**config.mk**
```make
export PLATFORM = asap7
export DESIGN_NAME = gen_imp_mc
export DESIGN_NICKNAME = d
export VERILOG_FILES = /design/src/rtl/gen_imp_pkg.sv /design/src/rtl/gen_imp_ch.sv /design/src/rtl/gen_imp_mc.sv
export SDC_FILE = /design/constraint.sdc
export NUM_CORES = 1
export LEC_CHECK = 0
export BUFFER_PORTS_ARGS = -buffer_cell BUFx2_ASAP7_75t_R
export CAP_MARGIN = 5
export CORE_UTILIZATION = 45
export CORNER = BC
export CTS_BUF_LIST = BUFx16f_ASAP7_75t_R
export DETAILED_ROUTE_END_ITERATION = 6
export PLACE_DENSITY = 0.66
export SYNTH_ARGS = -nofsm -noshare
export SYNTH_HDL_FRONTEND = slang
export SYNTH_SLANG_ARGS = --single-unit
```
**constraint.sdc**
```tcl
# times in ps, capacitances in fF
create_clock -name clk -period 613 [get_ports clk]
set_clock_uncertainty 20 [all_clocks]
set_input_delay 30.65 -clock clk [delete_from_list [all_inputs] [get_ports clk]]
set_output_delay 30.65 -clock clk [all_outputs]
set_load 1 [all_outputs]
```
**src/rtl/gen_imp_pkg.sv**
```systemverilog
// gen_imp_pkg: shared types and constants for the multi-channel pulse generator.
// Channel FSM states, per-channel mode encoding and the default field width.
package gen_imp_pkg;

    typedef enum logic {
        ST_IDLE = 1'b0,
        ST_RUN  = 1'b1
    } state_t;

    localparam logic MODE_CONT    = 1'b0;
    localparam logic MODE_ONESHOT = 1'b1;

    localparam int W_DEF = 16;

endpackage

```
**src/rtl/gen_imp_ch.sv**
```systemverilog
// gen_imp_ch: one pulse-generator channel (FSM, tick counter, optional shadow regs).
// Optional feature: define GEN_IMP_LATCH_EN to capture period/high-time into
// shadow registers on RUN entry and on every wrap; otherwise live values are used.
module gen_imp_ch
    import gen_imp_pkg::*;
#(
    parameter int W = W_DEF
) (
    input  logic         clk,
    input  logic         rst,
    input  logic         ce1us,
    input  logic [W-1:0] per,
    input  logic [W-1:0] wid,
    input  logic         mode,
    input  logic         en,
    input  logic         trig,
    output logic         imp,
    output logic         busy,
    output logic         eop
);

    state_t         r_state;
    state_t         w_state_next;
    logic [W-1:0]   r_cnt;
    logic [W-1:0]   w_cnt_next;
    logic           r_imp;
    logic           r_eop;
    logic           w_imp_next;
    logic           w_eop_next;
    logic [W-1:0]   w_per_eff;      // period governing the current cycle
    logic [W-1:0]   w_per_nx;       // period/high-time after this edge
    logic [W-1:0]   w_wid_nx;
    logic [W-1:0]   w_hi_len;       // min(H, P) of the next period
    logic           w_stop_live;    // live period dropped to zero

`ifdef GEN_IMP_LATCH_EN
    logic [W-1:0]   r_per_sh;
    logic [W-1:0]   r_wid_sh;
    logic           w_capture;

    // Reload on RUN entry and at every period boundary.
    assign w_capture   = w_eop_next || ((r_state == ST_IDLE) && (w_state_next == ST_RUN));
    assign w_per_eff   = r_per_sh;
    assign w_per_nx    = w_capture ? per : r_per_sh;
    assign w_wid_nx    = w_capture ? wid : r_wid_sh;
    assign w_stop_live = 1'b0;

    // Shadow registers for period and high-time.
    always_ff @(posedge clk) begin
        if (rst) begin
            r_per_sh <= '0;
            r_wid_sh <= '0;
        end else if (w_capture) begin
            r_per_sh <= per;
            r_wid_sh <= wid;
        end
    end
`else
    assign w_per_eff   = per;
    assign w_per_nx    = per;
    assign w_wid_nx    = wid;
    assign w_stop_live = (per == '0);
`endif

    assign w_hi_len = (w_wid_nx < w_per_nx) ? w_wid_nx : w_per_nx;

    // Next-state, counter and strobe logic; en=0 overrides everything.
    always_comb begin
        w_state_next = r_state;
        w_cnt_next   = r_cnt;
        w_eop_next   = 1'b0;
        if (!en) begin
            w_state_next = ST_IDLE;
            w_cnt_next   = '0;
        end else begin
            case (r_state)
                ST_IDLE: begin
                    if ((per != '0) && ((mode == MODE_CONT) || trig)) begin
                        w_state_next = ST_RUN;
                        w_cnt_next   = '0;
                    end
                end
                ST_RUN: begin
                    if (w_stop_live) begin
                        w_state_next = ST_IDLE;
                        w_cnt_next   = '0;
                    end else if (ce1us) begin
                        // >= rather than == so a lowered period still terminates.
                        if (r_cnt >= (w_per_eff - W'(1))) begin
                            w_cnt_next = '0;
                            w_eop_next = 1'b1;
                            if (mode == MODE_ONESHOT) begin
                                w_state_next = ST_IDLE;
                            end
`ifdef GEN_IMP_LATCH_EN
                            // A zero period only takes effect at the boundary.
                            if (per == '0) begin
                                w_state_next = ST_IDLE;
                            end
`endif
                        end else begin
                            w_cnt_next = r_cnt + W'(1);
                        end
                    end
                end
                default: begin
                    w_state_next = ST_IDLE;
                    w_cnt_next   = '0;
                end
            endcase
        end
        w_imp_next = (w_state_next == ST_RUN) && (w_cnt_next < w_hi_len);
    end

    // State, counter and registered outputs.
    always_ff @(posedge clk) begin
        if (rst) begin
            r_state <= ST_IDLE;
            r_cnt   <= '0;
            r_imp   <= 1'b0;
            r_eop   <= 1'b0;
        end else begin
            r_state <= w_state_next;
            r_cnt   <= w_cnt_next;
            r_imp   <= w_imp_next;
            r_eop   <= w_eop_next;
        end
    end

    assign imp  = r_imp;
    assign eop  = r_eop;
    assign busy = (r_state == ST_RUN);

endmodule

```
**src/rtl/gen_imp_mc.sv**
```systemverilog
// gen_imp_mc: CH independent pulse-generator channels sharing the 1 us tick.
// Optional feature: GEN_IMP_LATCH_EN (see gen_imp_ch) selects latched parameters.
module gen_imp_mc
    import gen_imp_pkg::*;
#(
    parameter int CH = 4,
    parameter int W  = W_DEF
) (
    input  logic            clk,
    input  logic            rst,
    input  logic            ce1us,
    input  logic [CH*W-1:0] per,
    input  logic [CH*W-1:0] wid,
    input  logic [CH-1:0]   mode,
    input  logic [CH-1:0]   en,
    input  logic [CH-1:0]   trig,
    output logic [CH-1:0]   imp,
    output logic [CH-1:0]   busy,
    output logic [CH-1:0]   eop
);

    generate
        for (genvar gi = 0; gi < CH; gi++) begin : g_ch
            gen_imp_ch #(
                .W(W)
            ) u_ch (
                .clk  (clk),
                .rst  (rst),
                .ce1us(ce1us),
                .per  (per[gi*W +: W]),
                .wid  (wid[gi*W +: W]),
                .mode (mode[gi]),
                .en   (en[gi]),
                .trig (trig[gi]),
                .imp  (imp[gi]),
                .busy (busy[gi]),
                .eop  (eop[gi])
            );
        end
    endgenerate

endmodule
```
**asap7_excerpts/config.mk**
```make
# From asap7/config.mk (excerpt)
# The design's config.mk overrides what is set with ?=.
export DONT_USE_CELLS          = *x1p*_ASAP7* *xp*_ASAP7*
export DONT_USE_CELLS          += SDF* ICG*
export IO_PLACER_H             ?= M4
export IO_PLACER_V             ?= M5
export MIN_ROUTING_LAYER       ?= M2
export MIN_CLK_ROUTING_LAYER   ?= M4
export MAX_ROUTING_LAYER       ?= M7
```
**asap7_excerpts/tech.lef**
```lef
# From asap7/lef/asap7_tech_1x_201209.lef (excerpt)
LAYER M2
  TYPE ROUTING ;
  DIRECTION HORIZONTAL ;
  WIDTH 0.018 ;
  PITCH 0.045 0.036 ;
END M2
LAYER M3
  TYPE ROUTING ;
  DIRECTION VERTICAL ;
  PITCH 0.036 ;
  WIDTH 0.018 ;
END M3
LAYER M4
  TYPE ROUTING ;
  DIRECTION HORIZONTAL ;
  PITCH 0.048 ;
  WIDTH 0.024 ;
END M4
LAYER M5
  TYPE ROUTING ;
  DIRECTION VERTICAL ;
  PITCH 0.048 ;
  WIDTH 0.024 ;
END M5
LAYER M6
  TYPE ROUTING ;
  DIRECTION HORIZONTAL ;
  PITCH 0.064 ;
  WIDTH 0.032 ;
END M6
LAYER M7
  TYPE ROUTING ;
  DIRECTION VERTICAL ;
  PITCH 0.064 ;
  WIDTH 0.032 ;
  TYPE ROUTING ;
  DIRECTION VERTICAL ;
END M7
# From asap7/lef/asap7sc7p5t_28_R_1x_220121a.lef (excerpt)
SITE asap7sc7p5t
  CLASS CORE ;
  SIZE 0.054 BY 0.270 ;
END asap7sc7p5t
```
**asap7_excerpts/setRC.tcl**
```tcl
# From asap7/setRC.tcl (excerpt)
# Resistance in kohm and capacitance in fF, per um of wire. Final timing uses extracted values instead.
set_layer_rc -layer M2 -resistance 4.62311E-02 -capacitance 1.84542E-01
set_layer_rc -layer M3 -resistance 3.63251E-02 -capacitance 1.53955E-01
set_layer_rc -layer M4 -resistance 2.03083E-02 -capacitance 1.89434E-01
set_layer_rc -layer M5 -resistance 1.93005E-02 -capacitance 1.71593E-01
set_layer_rc -layer M6 -resistance 1.18619E-02 -capacitance 1.76146E-01
set_layer_rc -layer M7 -resistance 1.25311E-02 -capacitance 1.47030E-01
set_wire_rc -signal -resistance 3.23151E-02 -capacitance 1.73323E-01
set_wire_rc -clock -resistance 5.13971E-02 -capacitance 1.44549E-01
```
**asap7_excerpts/cells.lib**
```liberty
/* Excerpt of the cell library that the flow read, with its values unchanged. It holds, for a
   selection of cell families, the type with the most instances after synthesis (run 1). Some cells
   of the worst setup path after layout (run 1) are included. Delay tables are given for some arcs
   of that path, cut to the rows and columns near its slews and loads. Of an arc's conditions, only
   those that set its delay on the path are kept. The other tables are samples, cut to their first
   index points. All files have the units and conditions of the first. Everything else is left out.
   */
/* asap7/lib/NLDM/asap7sc7p5t_AO_RVT_FF_nldm_211120.lib.gz */
library (asap7sc7p5t_AO_RVT_FF_nldm_211120) {
  delay_model : table_lookup;
  capacitive_load_unit (1,ff);
  leakage_power_unit : "1pW";
  time_unit : "1ps";
  voltage_unit : "1V";
  nom_temperature : 0;
  nom_voltage : 0.77;
  operating_conditions (PVT_0P77V_0C) {
    process : 1;
    temperature : 0;
    voltage : 0.77;
  }
  power_lut_template (power_template_7x7_x1) {
    variable_1 : input_transition_time;
    variable_2 : total_output_net_capacitance;
  }
  cell (AO21x1_ASAP7_75t_R) {
    area : 0.08748;
    leakage_power () {
      value : 82.0151;
    }
    pin (Y) {
      direction : output;
      function : "(A1 * A2) + (B)";
      internal_power () {
        related_pin : "B";
        when : "(!A1 * !A2)";
        rise_power (power_template_7x7_x1) {
          index_1 ("5, 10");
          index_2 ("0.72, 1.44, 2.88");
          values ( \
            "0.124563, 0.130423, 0.135505", \
            "0.118582, 0.123404, 0.128664" \
          );
        }
      }
    }
    pin (A1) {
      direction : input;
      capacitance : 0.620008;
    }
    pin (A2) {
      direction : input;
      capacitance : 0.634173;
    }
    pin (B) {
      direction : input;
      capacitance : 0.634463;
    }
  }
}
/* asap7/lib/NLDM/asap7sc7p5t_INVBUF_RVT_FF_nldm_220122.lib.gz */
library (asap7sc7p5t_INVBUF_RVT_FF_nldm_211120) {
  lu_table_template (delay_template_7x7_x1) {
    variable_1 : input_net_transition;
    variable_2 : total_output_net_capacitance;
  }
  cell (BUFx2_ASAP7_75t_R) {
    area : 0.0729;
    pin (Y) {
      direction : output;
      function : "A";
      timing () {
        related_pin : "A";
        timing_sense : positive_unate;
        timing_type : combinational;
        cell_fall (delay_template_7x7_x1) {
          index_1 ("5, 10");
          index_2 ("5.76, 11.52, 23.04");
          values ( \
            "19.421, 26.363, 39.8217", \
            "21.0313, 27.9712, 41.4448" \
          );
        }
      }
    }
    pin (A) {
      direction : input;
      capacitance : 0.577042;
    }
  }
  cell (INVx1_ASAP7_75t_R) {
    area : 0.04374;
    leakage_power () {
      value : 32.6162;
    }
    pin (Y) {
      direction : output;
      function : "!A";
    }
    pin (A) {
      direction : input;
      capacitance : 0.683716;
    }
  }
}
/* asap7/lib/NLDM/asap7sc7p5t_OA_RVT_FF_nldm_211120.lib.gz */
library (asap7sc7p5t_OA_RVT_FF_nldm_211120) {
  lu_table_template (delay_template_7x7_x1) {
    variable_1 : input_net_transition;
    variable_2 : total_output_net_capacitance;
  }
  cell (OA211x2_ASAP7_75t_R) {
    area : 0.11664;
    pin (Y) {
      direction : output;
      function : "(A1 * B * C) + (A2 * B * C)";
      timing () {
        related_pin : "A2";
        timing_sense : positive_unate;
        timing_type : combinational;
        cell_fall (delay_template_7x7_x1) {
          index_1 ("10, 20, 40");
          index_2 ("1.44, 2.88");
          values ( \
            "23.5575, 26.3436", \
            "26.6167, 29.4031", \
            "32.2548, 35.0184" \
          );
        }
      }
    }
    pin (A1) {
      direction : input;
      capacitance : 0.541166;
    }
    pin (A2) {
      direction : input;
      capacitance : 0.570419;
    }
    pin (B) {
      direction : input;
      capacitance : 0.437017;
    }
    pin (C) {
      direction : input;
      capacitance : 0.447261;
    }
  }
}
/* asap7/lib/NLDM/asap7sc7p5t_SIMPLE_RVT_FF_nldm_211120.lib.gz */
library (asap7sc7p5t_SIMPLE_RVT_FF_nldm_250407) {
  lu_table_template (delay_template_7x7) {
    variable_1 : input_net_transition;
    variable_2 : total_output_net_capacitance;
  }
  cell (AND2x2_ASAP7_75t_R) {
    area : 0.08748;
    cell_leakage_power : 91.3895;
    leakage_power () {
      value : 91.3895;
    }
    pin (Y) {
      direction : output;
      function : "(A * B)";
    }
    pin (A) {
      direction : input;
      capacitance : 0.565527;
    }
    pin (B) {
      direction : input;
      capacitance : 0.577011;
    }
  }
  cell (MAJx2_ASAP7_75t_R) {
    area : 0.13122;
    pin (Y) {
      direction : output;
      function : "(A * B) + (A * C) + (B * C)";
      timing () {
        related_pin : "A";
        timing_sense : positive_unate;
        timing_type : combinational;
        when : "(B * !C)";
        cell_fall (delay_template_7x7) {
          index_1 ("10, 20");
          index_2 ("1.44, 2.88");
          values ( \
            "20.2179, 22.7598", \
            "23.2714, 25.7979" \
          );
        }
      }
    }
    pin (A) {
      direction : input;
      capacitance : 0.660089;
    }
    pin (B) {
      direction : input;
      capacitance : 1.2507;
    }
    pin (C) {
      direction : input;
      capacitance : 1.07706;
    }
  }
  cell (OR2x2_ASAP7_75t_R) {
    area : 0.08748;
    pin (Y) {
      direction : output;
      function : "(A) + (B)";
      timing () {
        related_pin : "B";
        timing_sense : positive_unate;
        timing_type : combinational;
        cell_fall (delay_template_7x7) {
          index_1 ("40, 80");
          index_2 ("2.88, 5.76, 11.52");
          values ( \
            "27.8826, 32.067, 39.4018", \
            "34.3749, 38.662, 46.0449" \
          );
        }
      }
    }
    pin (A) {
      direction : input;
      capacitance : 0.574119;
    }
    pin (B) {
      direction : input;
      capacitance : 0.572042;
    }
  }
}
```
* Yosys cells after proc, flatten, opt, wreduce, memory -nomap -nowiden *
Cells that the tools add are included.

cells by class
  mux-type cells = 60
  reductions and logical operators = 24
  add/subtract/negate cells = 8
  bitwise operators = 13
  $lt $le $gt $ge = 12

operator list
  operator               number
  $mux 16                24
  $lt 16x16->1           8
  $pmux 16 s2            4
  $add 16x1->16 const B  4
  $ge 16x16->1           4
  $logic_not 16->1       4
  $reduce_bool 16->1     4
  $sub 16x1->16 const B  4
  $mux 1                 28
  $reduce_or 5->1        4
  $not 1->1              13
  $logic_and 1x1->1      8
  $pmux 1 s2             4
  $logic_or 1x1->1       4

storage, ports and cells
  input port bits = 143
  register bits = 76
  logic and storage cells = 133

* Longest topological paths before layout *
Gate-level depths: netlist (run 1).

  word-level depth = 9
  mapped depth = 19
  mapped depth without buffers = 15

* By module *
Synthesis (run 1) repeated with hierarchy kept, for this count alone.

unflattened totals
  cell total of the unflattened synthesis = 1985
  area total of the unflattened synthesis = 214.749 um^2

by module, submodules not included
  module                         area an instance (um^2)  instances  cells an instance  seq. area each (um^2)
  gen_imp_ch (g_ch[0].u_ch ...)  55.040                   3          515                5.540
  gen_imp_ch (g_ch[3].u_ch)      49.630                   1          440                5.540

* Worst setup path after synthesis (run 1) *
Ideal clock, no wire load.

  kind = input to register
  start point = in per[33]
  end point = reg g_ch[2].u_ch.r_imp
  path buffers = 3
  data required time = 582.9 ps
  stages on the path = 18
  arrival = 445.5 ps
  library setup time = 10.1 ps
  setup slack = 137.4 ps
  cells stage by stage = BUFx6f OR5x1 BUFx6f OR4x1 OR4x2 XNOR2x1 OA211x2 OA211x2 OA21x2 OA31x2 OR2x2 BUFx6f OA21x2 OR3x2 MAJx2 MAJx2 MAJx2 OA211x2

between the ends
  longest elaborated chain between the ends = 9
  elaborated cells on any way between the ends = 21

ends and longest elaborated chain
  what                   RTL line           RTL
  from (decl)            gen_imp_mc.sv:12   input logic [CH*W-1:0] per,
  $sub 16x1->16          gen_imp_ch.sv:89   if (r_cnt >= (w_per_eff - W'(1))) begin
  $ge 16x16->1           gen_imp_ch.sv:89
  $mux 16                gen_imp_ch.sv:89
  $mux 16                gen_imp_ch.sv:87   end else if (ce1us) begin
  $mux 16                gen_imp_ch.sv:84   if (w_stop_live) begin
  $pmux 16 s2            gen_imp_ch.sv:76   case (r_state)
  $mux 16                gen_imp_ch.sv:72   if (!en) begin
  $lt 16x16->1           gen_imp_ch.sv:112  w_imp_next = (w_state_next == ST_RUN) && (w_cnt_next < w_hi_len);
  $logic_and 1x1->1 (*)  gen_imp_ch.sv:112
  to (signal assigned)   gen_imp_ch.sv:125  r_imp <= w_imp_next;
  to (decl)              gen_imp_ch.sv:26   logic r_imp;

Mark *: on every way between the ends. The rest lies on a longest branch, timed or not.
A chain may end at the register's enable or synchronous reset.

* Final worst setup path (run 1) *
Same ends and word-level chain as after synthesis.

* Cells and area after synthesis (run 1), for the excerpt's cell types *
instances and area
  library cell      number  total area (um^2)
  INVx1             189     8.267
  AO21x1            156     13.647
  AND2x2            122     10.673
  BUFx2             99      7.217
  OA211x2           46      5.365
  MAJx2             44      5.774
  OR2x2             41      3.587
  other types (35)  896     118.448
  all cells         1593    172.977

* Slew, load and delay along the final worst setup path (run 1) *
With extracted wires. A load is pins plus wire; the timer also models wire resistance, so a delay can differ from the table's value at that load.

launch
  kind = input to register
  arrival at the input port = 30.6 ps

arcs
  library cell  timing arc  edges       wire delay to the input (ps)  input transition (ps)  output load (fF)  cell delay (ps)  output arrival (ps)
  BUFx2         A->Y        fall->fall  0.0                           0.1                    6.67              18.6             49.3
  OR5x1         D->Y        fall->fall  0.7                           20.7                   12.01             64.3             114.4
  OR4x1         C->Y        fall->fall  3.5                           71.8                   4.70              46.9             164.7
  OR4x2         D->Y        fall->fall  1.1                           32.8                   3.74              40.3             206.1
  XNOR2x1       B->Y        fall->fall  0.2                           18.7                   0.70              17.0             223.3
  OA211x2       A2->Y       fall->fall  0.1                           10.0                   1.36              23.4             246.7
  OA211x2       C->Y        fall->fall  0.1                           10.9                   0.74              27.5             274.4
  OA21x2        A2->Y       fall->fall  0.1                           9.3                    2.12              19.2             293.6
  OA31x2        A3->Y       fall->fall  0.3                           10.0                   17.79             37.4             331.3
  OR2x2         B->Y        fall->fall  2.0                           54.3                   7.35              36.2             369.4
  OA21x2        A1->Y       fall->fall  0.3                           24.5                   0.68              19.7             389.5
  OR3x2         B->Y        fall->fall  0.1                           6.4                    3.11              27.4             417.0
  MAJx2         A->Y        fall->fall  0.2                           16.1                   1.18              21.6             438.8
  MAJx2         C->Y        fall->fall  0.1                           8.1                    1.17              19.8             458.7
  MAJx2         C->Y        fall->fall  0.1                           8.2                    0.49              18.7             477.5
  OA211x2       C->Y        fall->fall  0.0                           6.6                    0.69              26.1             503.6

end of the path
  arrival = 503.6 ps
  data required time = 626.1 ps
  setup slack = 122.4 ps

==> out/results.ini, run 1 <==
[sta]
slew_headroom_pct = 50.5
period_share_pct = 80.0
setup_violations = 0
hold_viol_final = 0
post-route-min-period_ps = 491
tightest_slew_ps = 158
rsz0062_at_grt = false
fin_tns_setup_ps = 0
max_clock_freq_mhz = 2040
maxSlewViolCount = 0

[power]
vdd_drop_max_mv = 1.82
power_density_mw_per_mm2 = 3740
cellInternalPower_uw = 459
p_comb_share_pct = 39.8
sw_frac_of_total_pct = 33.1
seqPwrFrac_pct = 27.9
p_leak_nw = 123
netSwitchingPower_uw = 228
clockPowerShare_pct = 32.3

[detailed_routing]
wirelength_m2_mm = 1.65
m3_length_mm = 1.94
wl_mm = 4.01
vias = 14500
wl_per_cell_um = 2.22
first_pass_iters = 4
drt_iter0_markers = 337
m4WireLength_um = 331
vias_per_cell = 8.05
drc = 0
final_antenna_net_count = 0

[floorplanning]
initial_utilization_pct = 45.5
rows = 72
fp.dieArea_um2 = 467
die_h_um = 21.6
io_pins = 155
core_um2 = 380
die_w_um = 21.6

[synthesis]
synth-seq-area-share_pct = 12.8
synth-seq-cells = 76
async_flop_share_pct = 0
avgSynthCellArea_um2 = 0.109
yosysWarnings = 1
synthCells = 1593
synth_cell_types = 42
synthesis.nets = 1736
synth_area_um2 = 173
synthFlopType = DFFHQNx1

[layout]
layout_common_cells = INVx1, AO21x1, BUFx2
n_fill_cell = 2079
ff_latch_area_um2 = 22.2
multi_input_area_um2 = 135
mostFrequentLayoutCell = INVx1
layout.nets = 1798
drive_gt1_share_pct = 41.7
n_antenna_cell = 0
utilization_pct = 48.4
syn2layout_area_growth_pct = 6.25

[place]
routabilityCongestion = 0.562
dp_hpwl_mm = 3.15
port-buffer-count = 154

[critical_path]
ff2ff_setup_slack_ps = 152
cp_cell_sequence = BUFx2 -> OR5x1 -> OR4x1 -> OR4x2 -> XNOR2x1 -> OA211x2 -> OA211x2 -> OA21x2 -> OA31x2 -> OR2x2 -> OA21x2 -> OR3x2 -> MAJx2 -> MAJx2 -> MAJx2 -> OA211x2
critical-path-max-stage-delay_ps = 64
timing.critical_path.buf_inv = 1
reg2reg_to = g_ch[3].u_ch.imp
worst_r2r_path_depth = 15
crit_slowest_cell = OR5x1
crit_arrival_ps = 504
worstSetupStartpoint = per[33]
path_depth = 16
critPathMaxFanout = 19
required_ps = 626
timing.rr.start = g_ch[3].u_ch.r_cnt[6]
endpoint_kind = register
crit_family = simple AND/OR/NAND/NOR gates
start_kind = primary input
endpoint = g_ch[2].u_ch.imp
crit_type = primary input to register

[global_routing]
grt_usage_pct = 10.2
grt_pass1_vias = 13200
grt_pass1_wl_mm = 6.34
gr-total-overflow = 0
grt_max_degree = 30

[clock_network]
post-cts-setup-buffer-count = 0
cts_tree = done
cts_made_buffers = 9
clk_latency_ps = 40
clkTransAtPathRegs_ps = 9
h-tree-depth = 3
cts_root_buf = BUFx16f
cts_sinks = 76
clock_path_buffers = 2

[min_path]
hold_class = primary input to register
worstHoldPathCells = 3

[job]
maxCapViolCount = 0

[run_status]
status = finished, final reports clean

layout make-up:
cell class	instances	share of cell area, %
clock buffers	9	1.57
clock inverters	6	0.175
inverters	189	4.50
multi-input cells	1223	73.2
flip-flops and latches	76	12.1
well taps	144	2.28
repair buffers	156	6.19
per-layer routing:
metal	global-route usage [%]	part of all wire, %	up-vias
M7	0	0	-
M5	1.77	2.0	2
M1	-	-	5768
M2	24.9	41	7925
M6	0	0	0
M4	1.90	8.3	88
M3	21.0	48	738
power by group through the flow:
stage	registers [mW]	logic [mW]	clock network [mW]
floorplan	0.195	0.228	0
finish	0.191	0.273	0.222
global placement	0.196	0.270	0
global route	0.191	0.285	0.230
detailed placement	0.196	0.272	0
CTS	0.192	0.273	0.223
logic make-up after synthesis:
group	after synthesis	synth area share, %
simple gates	562	30.1
compound gates	519	35.2
buf+inv	294	9.39
xor+xnor	98	9.09
flops	76	12.8
fa+ha+maj	44	3.34
Yosys cell counts (all sizes together) (15+ instances only):
library cell	instances	share of area (%)
INV	189	4.8
AO21	156	7.9
AND2	122	6.2
OA21	115	6.8
BUF	105	4.6
OR3	95	4.8
NAND2	82	4.1
DFFHQN	76	13
XNOR2	71	6.6
AND3	60	3.0
NOR2	60	3.0
OA211	46	3.1
OAI21	45	3.0
MAJ	44	3.3
OR4	42	2.5
OR2	41	2.1
XOR2	27	2.5
AOI21	25	1.7
OA31	22	2.8
AO22	19	1.4
AND4	18	1.1
OR5	16	1.1
AO221	15	1.3
through the flow:
| step | setup slack [ps] | power, mW | area [um2] | hold WS, ps | instances |
|---|---|---|---|---|---|
| CTS | 129 | 0.688 | 184 | 0.697 | 1803 |
| floorplan | 137 | 0.423 | 173 | 18.2 | 1593 |
| finish | 122 | 0.687 | 184 | 3.51 | 1803 |
| global route | 116 | 0.706 | 184 | 1.76 | 1803 |
| global placement | 86.0 | 0.466 | 180 | 33.9 | 1786 |
| detailed placement | 83.7 | 0.468 | 180 | 34.7 | 1786 |
state kept, by name, summed over array words and instances, names as in the netlist:
register and cells:
g_ch.u_ch.busy 4, g_ch.u_ch.eop 4, g_ch.u_ch.imp 4, g_ch.u_ch.r_cnt 64
how the worst min path moves through the flow:
stage,from,to
after floorplan,mode[3],g_ch[3].u_ch.busy
after global placement,mode[3],g_ch[3].u_ch.busy
after detailed placement,mode[3],g_ch[3].u_ch.busy
after CTS,mode[1],g_ch[1].u_ch.busy
after global routing,mode[1],g_ch[1].u_ch.busy
final,mode[1],g_ch[1].u_ch.busy
what timing repair did:
item,4_1_cts,5_1_grt
gates resized for setup,0,0
setup endpoints to repair,0,0
hold buffers,2,0
endpoints found under the hold margin,2,0
worst reg2reg max path, stage by stage, from the launching register on:
cell and delay (ps):
DFFHQNx1 56, XOR2x2 34, OR4x1 26, OA211x2 28, OA221x2 19, OR5x1 34
OR4x1 32, AO31x2 29, AND2x2 32, AO32x1 29, OA21x2 18, OA211x2 26
OA211x2 22, OA21x2 17, OA21x2 18, AOI211x1 10
(Power assumes the default switching activity.)
==> inputs of run 2 (changes only) <==
--- a/config.mk
+++ b/config.mk
@@ -11,7 +11,7 @@
 export CORNER = BC
 export CTS_BUF_LIST = BUFx16f_ASAP7_75t_R
 export DETAILED_ROUTE_END_ITERATION = 6
-export PLACE_DENSITY = 0.66
+export PLACE_DENSITY = 0.68
 export SYNTH_ARGS = -nofsm -noshare
 export SYNTH_HDL_FRONTEND = slang
 export SYNTH_SLANG_ARGS = --single-unit
==> constraint.sdc (replaced) <==
# times in ps, capacitances in fF
create_clock -name clk -period 445 [get_ports clk]
set_clock_uncertainty 20 [all_clocks]
set_input_delay 22.25 -clock clk [delete_from_list [all_inputs] [get_ports clk]]
set_output_delay 22.25 -clock clk [all_outputs]
set_load 1 [all_outputs]
==> out/results.ini, run 2 (synthesis results as in run 1) <==
[detailed_routing]
m4WireLength_um = 338  ; was 331 um
wl_mm = 4.08  ; was 4.01 mm
vias_per_cell = 7.74  ; was 8.05
drc = 0  ; unchanged
first_pass_iters = 4  ; unchanged
m3_length_mm = 2.06  ; was 1.94 mm
wirelength_m2_mm = 1.59  ; was 1.65 mm
final_antenna_net_count = 0  ; unchanged
wl_per_cell_um = 2.09  ; was 2.22 um
vias = 15100  ; was 14500
drt_iter0_markers = 327  ; was 337

[clock_network]
cts_made_buffers = 9  ; unchanged
clock_path_buffers = 2  ; unchanged
h-tree-depth = 3  ; unchanged
cts_sinks = 76  ; unchanged
cts_root_buf = BUFx16f  ; unchanged
clkTransAtPathRegs_ps = 10  ; was 9 ps
cts_tree = done  ; unchanged
clk_latency_ps = 40  ; about the same

[power]
sw_frac_of_total_pct = 33.1  ; about the same
vdd_drop_max_mv = 3.00  ; was 1.82 mV
p_leak_nw = 139  ; was 123 nW
seqPwrFrac_pct = 26.9  ; was 27.9%
p_comb_share_pct = 41.1  ; was 39.8%
clockPowerShare_pct = 32.0  ; was 32.3%
netSwitchingPower_uw = 324  ; was 228 uW
cellInternalPower_uw = 656  ; was 459 uW
power_density_mw_per_mm2 = 4970  ; was 3740 mW/mm2

[sta]
slew_headroom_pct = 65.8  ; was 50.5%
period_share_pct = 97.5
rsz0062_at_grt = false  ; unchanged
post-route-min-period_ps = 434
maxSlewViolCount = 0  ; unchanged
hold_viol_final = 0  ; unchanged
setup_violations = 0  ; unchanged
fin_tns_setup_ps = 0  ; unchanged
tightest_slew_ps = 109  ; was 158 ps
max_clock_freq_mhz = 2300

[layout]
n_fill_cell = 2133  ; was 2079
multi_input_area_um2 = 135  ; about the same
top_register = g_ch.u_ch.r_cnt  ; unchanged
drive_gt1_share_pct = 46.7  ; was 41.7%
layout_common_cells = INVx1, BUFx2, AO21x1  ; was INVx1, AO21x1, BUFx2
n_antenna_cell = 0  ; unchanged
stdcell_count = 1953  ; was 1803
ff_latch_area_um2 = 22.2  ; about the same
utilization_pct = 51.9  ; was 48.4%
largest_reg_flops = 64  ; unchanged
mostFrequentLayoutCell = INVx1  ; unchanged
layout.nets = 1947  ; was 1798
syn2layout_area_growth_pct = 14.1  ; was 6.25%

[critical_path]
ff2ff_setup_slack_ps = 11  ; was 152 ps
crit_type = register to register  ; was primary input to register
crit_arrival_ps = 441  ; was 504 ps
critPathMaxFanout = 6  ; was 19
required_ps = 452  ; was 626 ps
timing.rr.start = g_ch[3].u_ch.r_cnt[6]  ; unchanged
reg2reg_to = g_ch[3].u_ch.imp  ; unchanged
endpoint = g_ch[3].u_ch.imp  ; was g_ch[2].u_ch.imp
worst_r2r_path_depth = 15  ; unchanged
endpoint_kind = register  ; unchanged
worstSetupStartpoint = g_ch[3].u_ch.r_cnt[6]  ; was per[33]
start_kind = register  ; was primary input

[global_routing]
grt_pass1_wl_mm = 6.46  ; was 6.34 mm
grt_usage_pct = 10.5  ; was 10.2%
grt_max_degree = 21  ; was 30
grt_pass1_vias = 14000  ; was 13200
gr-total-overflow = 0  ; unchanged

[place]
dp.cells = 1923  ; was 1786
dp_hpwl_mm = 3.33  ; was 3.15 mm
routabilityCongestion = 0.584  ; was 0.562
port-buffer-count = 154  ; unchanged

[floorplanning]
die_h_um = 21.6  ; unchanged
die_w_um = 21.6  ; unchanged
io_pins = 155  ; unchanged
fp.dieArea_um2 = 467  ; unchanged
initial_utilization_pct = 45.5  ; unchanged
rows = 72  ; unchanged
core_um2 = 380  ; unchanged

[min_path]
hold_class = primary input to register  ; unchanged

[run_status]
status = finished, final reports clean  ; unchanged

[job]
maxCapViolCount = 0  ; unchanged

==> run 2: how the worst min path moves through the flow <==
stage	from	to	slack (ps)	depth (start not counted)
floorplan	mode[3]	g_ch[3].u_ch.busy	10	2
global placement	mode[3]	g_ch[3].u_ch.busy	28	3
detailed placement	mode[3]	g_ch[3].u_ch.busy	28	3
CTS	mode[1]	g_ch[1].u_ch.busy	0.6	4
global route	mode[1]	g_ch[1].u_ch.busy	3	4
finish	mode[1]	g_ch[1].u_ch.busy	5	4
==> run 2: final cells by class <==
| cell class | count | share of cell area (%) |
|---|---|---|
| well taps | 144 | 2.13 |
| multi-input cells | 1223 | 68.2 |
| flip-flops and latches | 76 | 11.2 |
| inverters | 189 | 4.19 |
| repair buffers | 305 | 12.5 |
| clock buffers | 9 | 1.46 |
| clock inverters | 7 | 0.222 |
==> run 2: timing repair <==
item | 4_1_cts | 5_1_grt
setup endpoints to repair | 0 | 1
hold buffers | 11 | 0
setup buffers | 0 | 3
gates resized for setup | 0 | 1
hold endpoints to repair | 8 | 0
==> run 2: per-stage QoR <==
stage	hold slack [ps]	total power [mW]	area [um2]	setup WS, ps
detailed placement	27.8	0.669	193	-14.5
global route	3.29	1.01	197	2.43
floorplan	9.75	0.583	173	-14.5
global placement	28.4	0.667	193	-12.8
CTS	0.623	0.981	197	2.90
finish	5.44	0.980	197	10.9
==> run 2: critical path: stages (launching register included) <==
cell and delay (ps):
DFFHQNx2 51, XOR2x2 27, OR4x1 26, OA211x2 28
OA221x2 18, OR5x1 32, OR4x1 32, AND2x2 22
AO32x1 24, NAND2x1 15, XOR2x2 23, OA211x2 27
OA211x2 27, OA21x2 17, OA21x2 18, AOI211x1 9
==> run 2: per-layer routing <==
metal | part of all wire (%) | global-route usage [%] | up-vias
M1 | - | - | 6068
M2 | 39 | 23.7 | 8250
M3 | 50 | 22.5 | 689
M4 | 8.3 | 2.04 | 105
M5 | 2.4 | 2.28 | 0
M6 | 0 | 0 | 0
M7 | 0 | 0 | -
==> run 2: power by group through the flow <==
stage	Clock [mW]	Combinational, mW	Sequential, mW
floorplan	0	0.314	0.269
global placement	0	0.396	0.270
detailed placement	0	0.399	0.270
CTS	0.315	0.403	0.264
global route	0.324	0.419	0.263
finish	0.313	0.403	0.264
==> inputs of run 3 (changes only) <==
--- a/config.mk
+++ b/config.mk
@@ -7,11 +7,10 @@
 export LEC_CHECK = 0
 export BUFFER_PORTS_ARGS = -buffer_cell BUFx2_ASAP7_75t_R
 export CAP_MARGIN = 5
-export CORE_UTILIZATION = 45
+export CORE_UTILIZATION = 30
 export CORNER = BC
 export CTS_BUF_LIST = BUFx16f_ASAP7_75t_R
 export DETAILED_ROUTE_END_ITERATION = 6
-export PLACE_DENSITY = 0.68
 export SYNTH_ARGS = -nofsm -noshare
 export SYNTH_HDL_FRONTEND = slang
 export SYNTH_SLANG_ARGS = --single-unit
==> out/results.ini, run 3 (synthesis results as in run 1) <==
[layout]
utilization_pct = 35.3  ; was 51.9%
drive_gt1_share_pct = 47.4  ; was 46.7%
mostFrequentLayoutCell = INVx1  ; unchanged
layout.nets = 1971  ; was 1947
finalInstanceArea_um2 = 201  ; was 197 um2
layout_common_cells = INVx1, BUFx2, AO21x1  ; unchanged
largest_reg_flops = 64  ; unchanged
n_antenna_cell = 0  ; unchanged
syn2layout_area_growth_pct = 16.1  ; was 14.1%
top_register = g_ch.u_ch.r_cnt  ; unchanged
stdcell_count = 2009  ; was 1953

[clock_network]
clk_latency_ps = 41  ; was 40 ps
cts_sinks = 76  ; unchanged
cts_tree = done  ; unchanged
cts_root_buf = BUFx16f  ; unchanged
h-tree-depth = 3  ; unchanged
clkTransAtPathRegs_ps = 11  ; was 10 ps
clock_path_buffers = 2  ; unchanged
post-cts-setup-buffer-count = 0  ; unchanged
cts_made_buffers = 9  ; unchanged

[critical_path]
endpoint_kind = register  ; unchanged
critPathMaxFanout = 14  ; was 6
crit_type = register to register  ; unchanged
required_ps = 463  ; was 452 ps
crit_arrival_ps = 450  ; was 441 ps
start_kind = register  ; unchanged

[sta]
rsz0062_at_grt = false  ; unchanged
period_share_pct = 97.2  ; was 97.5%
slew_headroom_pct = 59.5  ; was 65.8%
worst_slack_ps = 12.6  ; was 10.9 ps
post-route-min-period_ps = 432  ; was 434 ps
hold_viol_final = 0  ; unchanged
setup_violations = 0  ; unchanged
tightest_slew_ps = 130  ; was 109 ps
maxSlewViolCount = 0  ; unchanged
fin_tns_setup_ps = 0  ; unchanged
max_clock_freq_mhz = 2310  ; was 2300 MHz

[place]
routabilityCongestion = 0.559  ; was 0.584
dp_slack_ps = -21.1  ; was -14.5 ps
port-buffer-count = 154  ; unchanged
placed_area_um2 = 196  ; was 193 um2
dp_hpwl_mm = 3.66  ; was 3.33 mm
dp.cells = 1979  ; was 1923

[detailed_routing]
vias = 15400  ; was 15100
first_pass_iters = 4  ; unchanged
wl_per_cell_um = 2.22  ; was 2.09 um
vias_per_cell = 7.64  ; was 7.74
drc = 0  ; unchanged
wl_mm = 4.45  ; was 4.08 mm
drt_iter0_markers = 298  ; was 327
final_antenna_net_count = 0  ; unchanged

[power]
p_leak_nw = 142  ; was 139 nW
cellInternalPower_uw = 698  ; was 656 uW
seqPwrFrac_pct = 25.4  ; was 26.9%
netSwitchingPower_uw = 337  ; was 324 uW
power_density_mw_per_mm2 = 5160  ; was 4970 mW/mm2
vdd_drop_max_mv = 2.62  ; was 3.00 mV
p_comb_share_pct = 39.5  ; was 41.1%
sw_frac_of_total_pct = 32.6  ; was 33.1%
clockPowerShare_pct = 35.0  ; was 32.0%

[job]
maxCapViolCount = 0  ; unchanged

[global_routing]
grt_max_degree = 21  ; unchanged
grt_pass1_vias = 14300  ; was 14000
grt_pass1_wl_mm = 6.93  ; was 6.46 mm
gr-total-overflow = 0  ; unchanged
grt_usage_pct = 7.84  ; was 10.5%

[floorplanning]
die_h_um = 26.0  ; was 21.6 um
core_um2 = 570  ; was 380 um2
io_pins = 155  ; unchanged
initial_utilization_pct = 30.4  ; was 45.5%
fp.dieArea_um2 = 677  ; was 467 um2
die_w_um = 26.0  ; was 21.6 um
rows = 88  ; was 72

[run_status]
status = finished, final reports clean  ; unchanged

[min_path]
hold_class = primary input to register  ; unchanged

## run 3: cell types whose count changed in the layout (fill, tap and decap cells not counted), sizes merged
cell,previous run,this run
INV,196,194
BUF,314,340
## run 3: timing repair
| item | CTS | global route |
|---|---|---|
| hold endpoints to repair | 9 | 0 |
| resized for setup | 0 | 0 |
| hold buffers | 14 | 0 |
## run 3: final cells by class
type,instances,area [um2]
well taps,176,5.13
flip-flops and latches,76,22.2
clock buffers,11,3.53
fillers,2823,369
inverters,189,8.27
repair buffers,329,26.7
clock inverters,5,0.365
multi-input cells,1223,135
## run 3: final timing paths
check	start	endpoint	slack, ps	cells past startpoint
worst max register to register	g_ch[2].u_ch.r_cnt[1]	g_ch[2].u_ch.imp	13	17
worst max-delay path	g_ch[2].u_ch.r_cnt[1]	g_ch[2].u_ch.imp	13	17
worst min-delay path	rst	g_ch[2].u_ch.r_cnt[12]	1	2
worst min register to register	g_ch[0].u_ch.r_cnt[9]	g_ch[0].u_ch.r_cnt[9]	38	2
## run 3: through the flow
stage / power (mW) / hold slack, ps
final: 1.04 / 1.15
after global routing: 1.07 / 0.532
after CTS: 1.04 / 0.146
after detailed placement: 0.676 / 26.0
after global placement: 0.673 / 25.8
after floorplan: 0.583 / 9.75
## run 3: power groups by stage
| stage | Combinational [mW] | Sequential [mW] | Clock (mW) |
|---|---|---|---|
| floorplan | 0.314 | 0.269 | 0 |
| global placement | 0.402 | 0.270 | 0 |
| detailed placement | 0.406 | 0.270 | 0 |
| CTS | 0.410 | 0.263 | 0.368 |
| global route | 0.426 | 0.263 | 0.378 |
| finish | 0.409 | 0.263 | 0.363 |
## run 3: metal layers
| metal | up-vias | part of all wire (%) | wire length [um] | global-route usage [%] |
|---|---|---|---|---|
| M6 | 0 | 0 | 0 | 0 |
| M7 | - | 0 | 0 | 0 |
| M5 | 0 | 2.2 | 100 | 1.48 |
| M2 | 8438 | 40 | 1760 | 17.5 |
| M4 | 105 | 7.7 | 341 | 2.12 |
| M3 | 694 | 51 | 2250 | 16.7 |
| M1 | 6114 | - | - | - |
## run 3: critical path, cell delays in order, from the launching register on
cell and delay [ps]:
DFFHQNx1 39, OA211x2 31, AO211x2 17, OA211x2 27, OR4x1 30, NAND3x1 16, OA211x2 21, OA21x2 17
OA31x2 35, BUFx3 24, AOI211x1 10, OR2x2 22, BUFx3 15, OA21x2 17, OA33x2 29, AOI22x1 12
AOI221x1 14, OA211x2 28
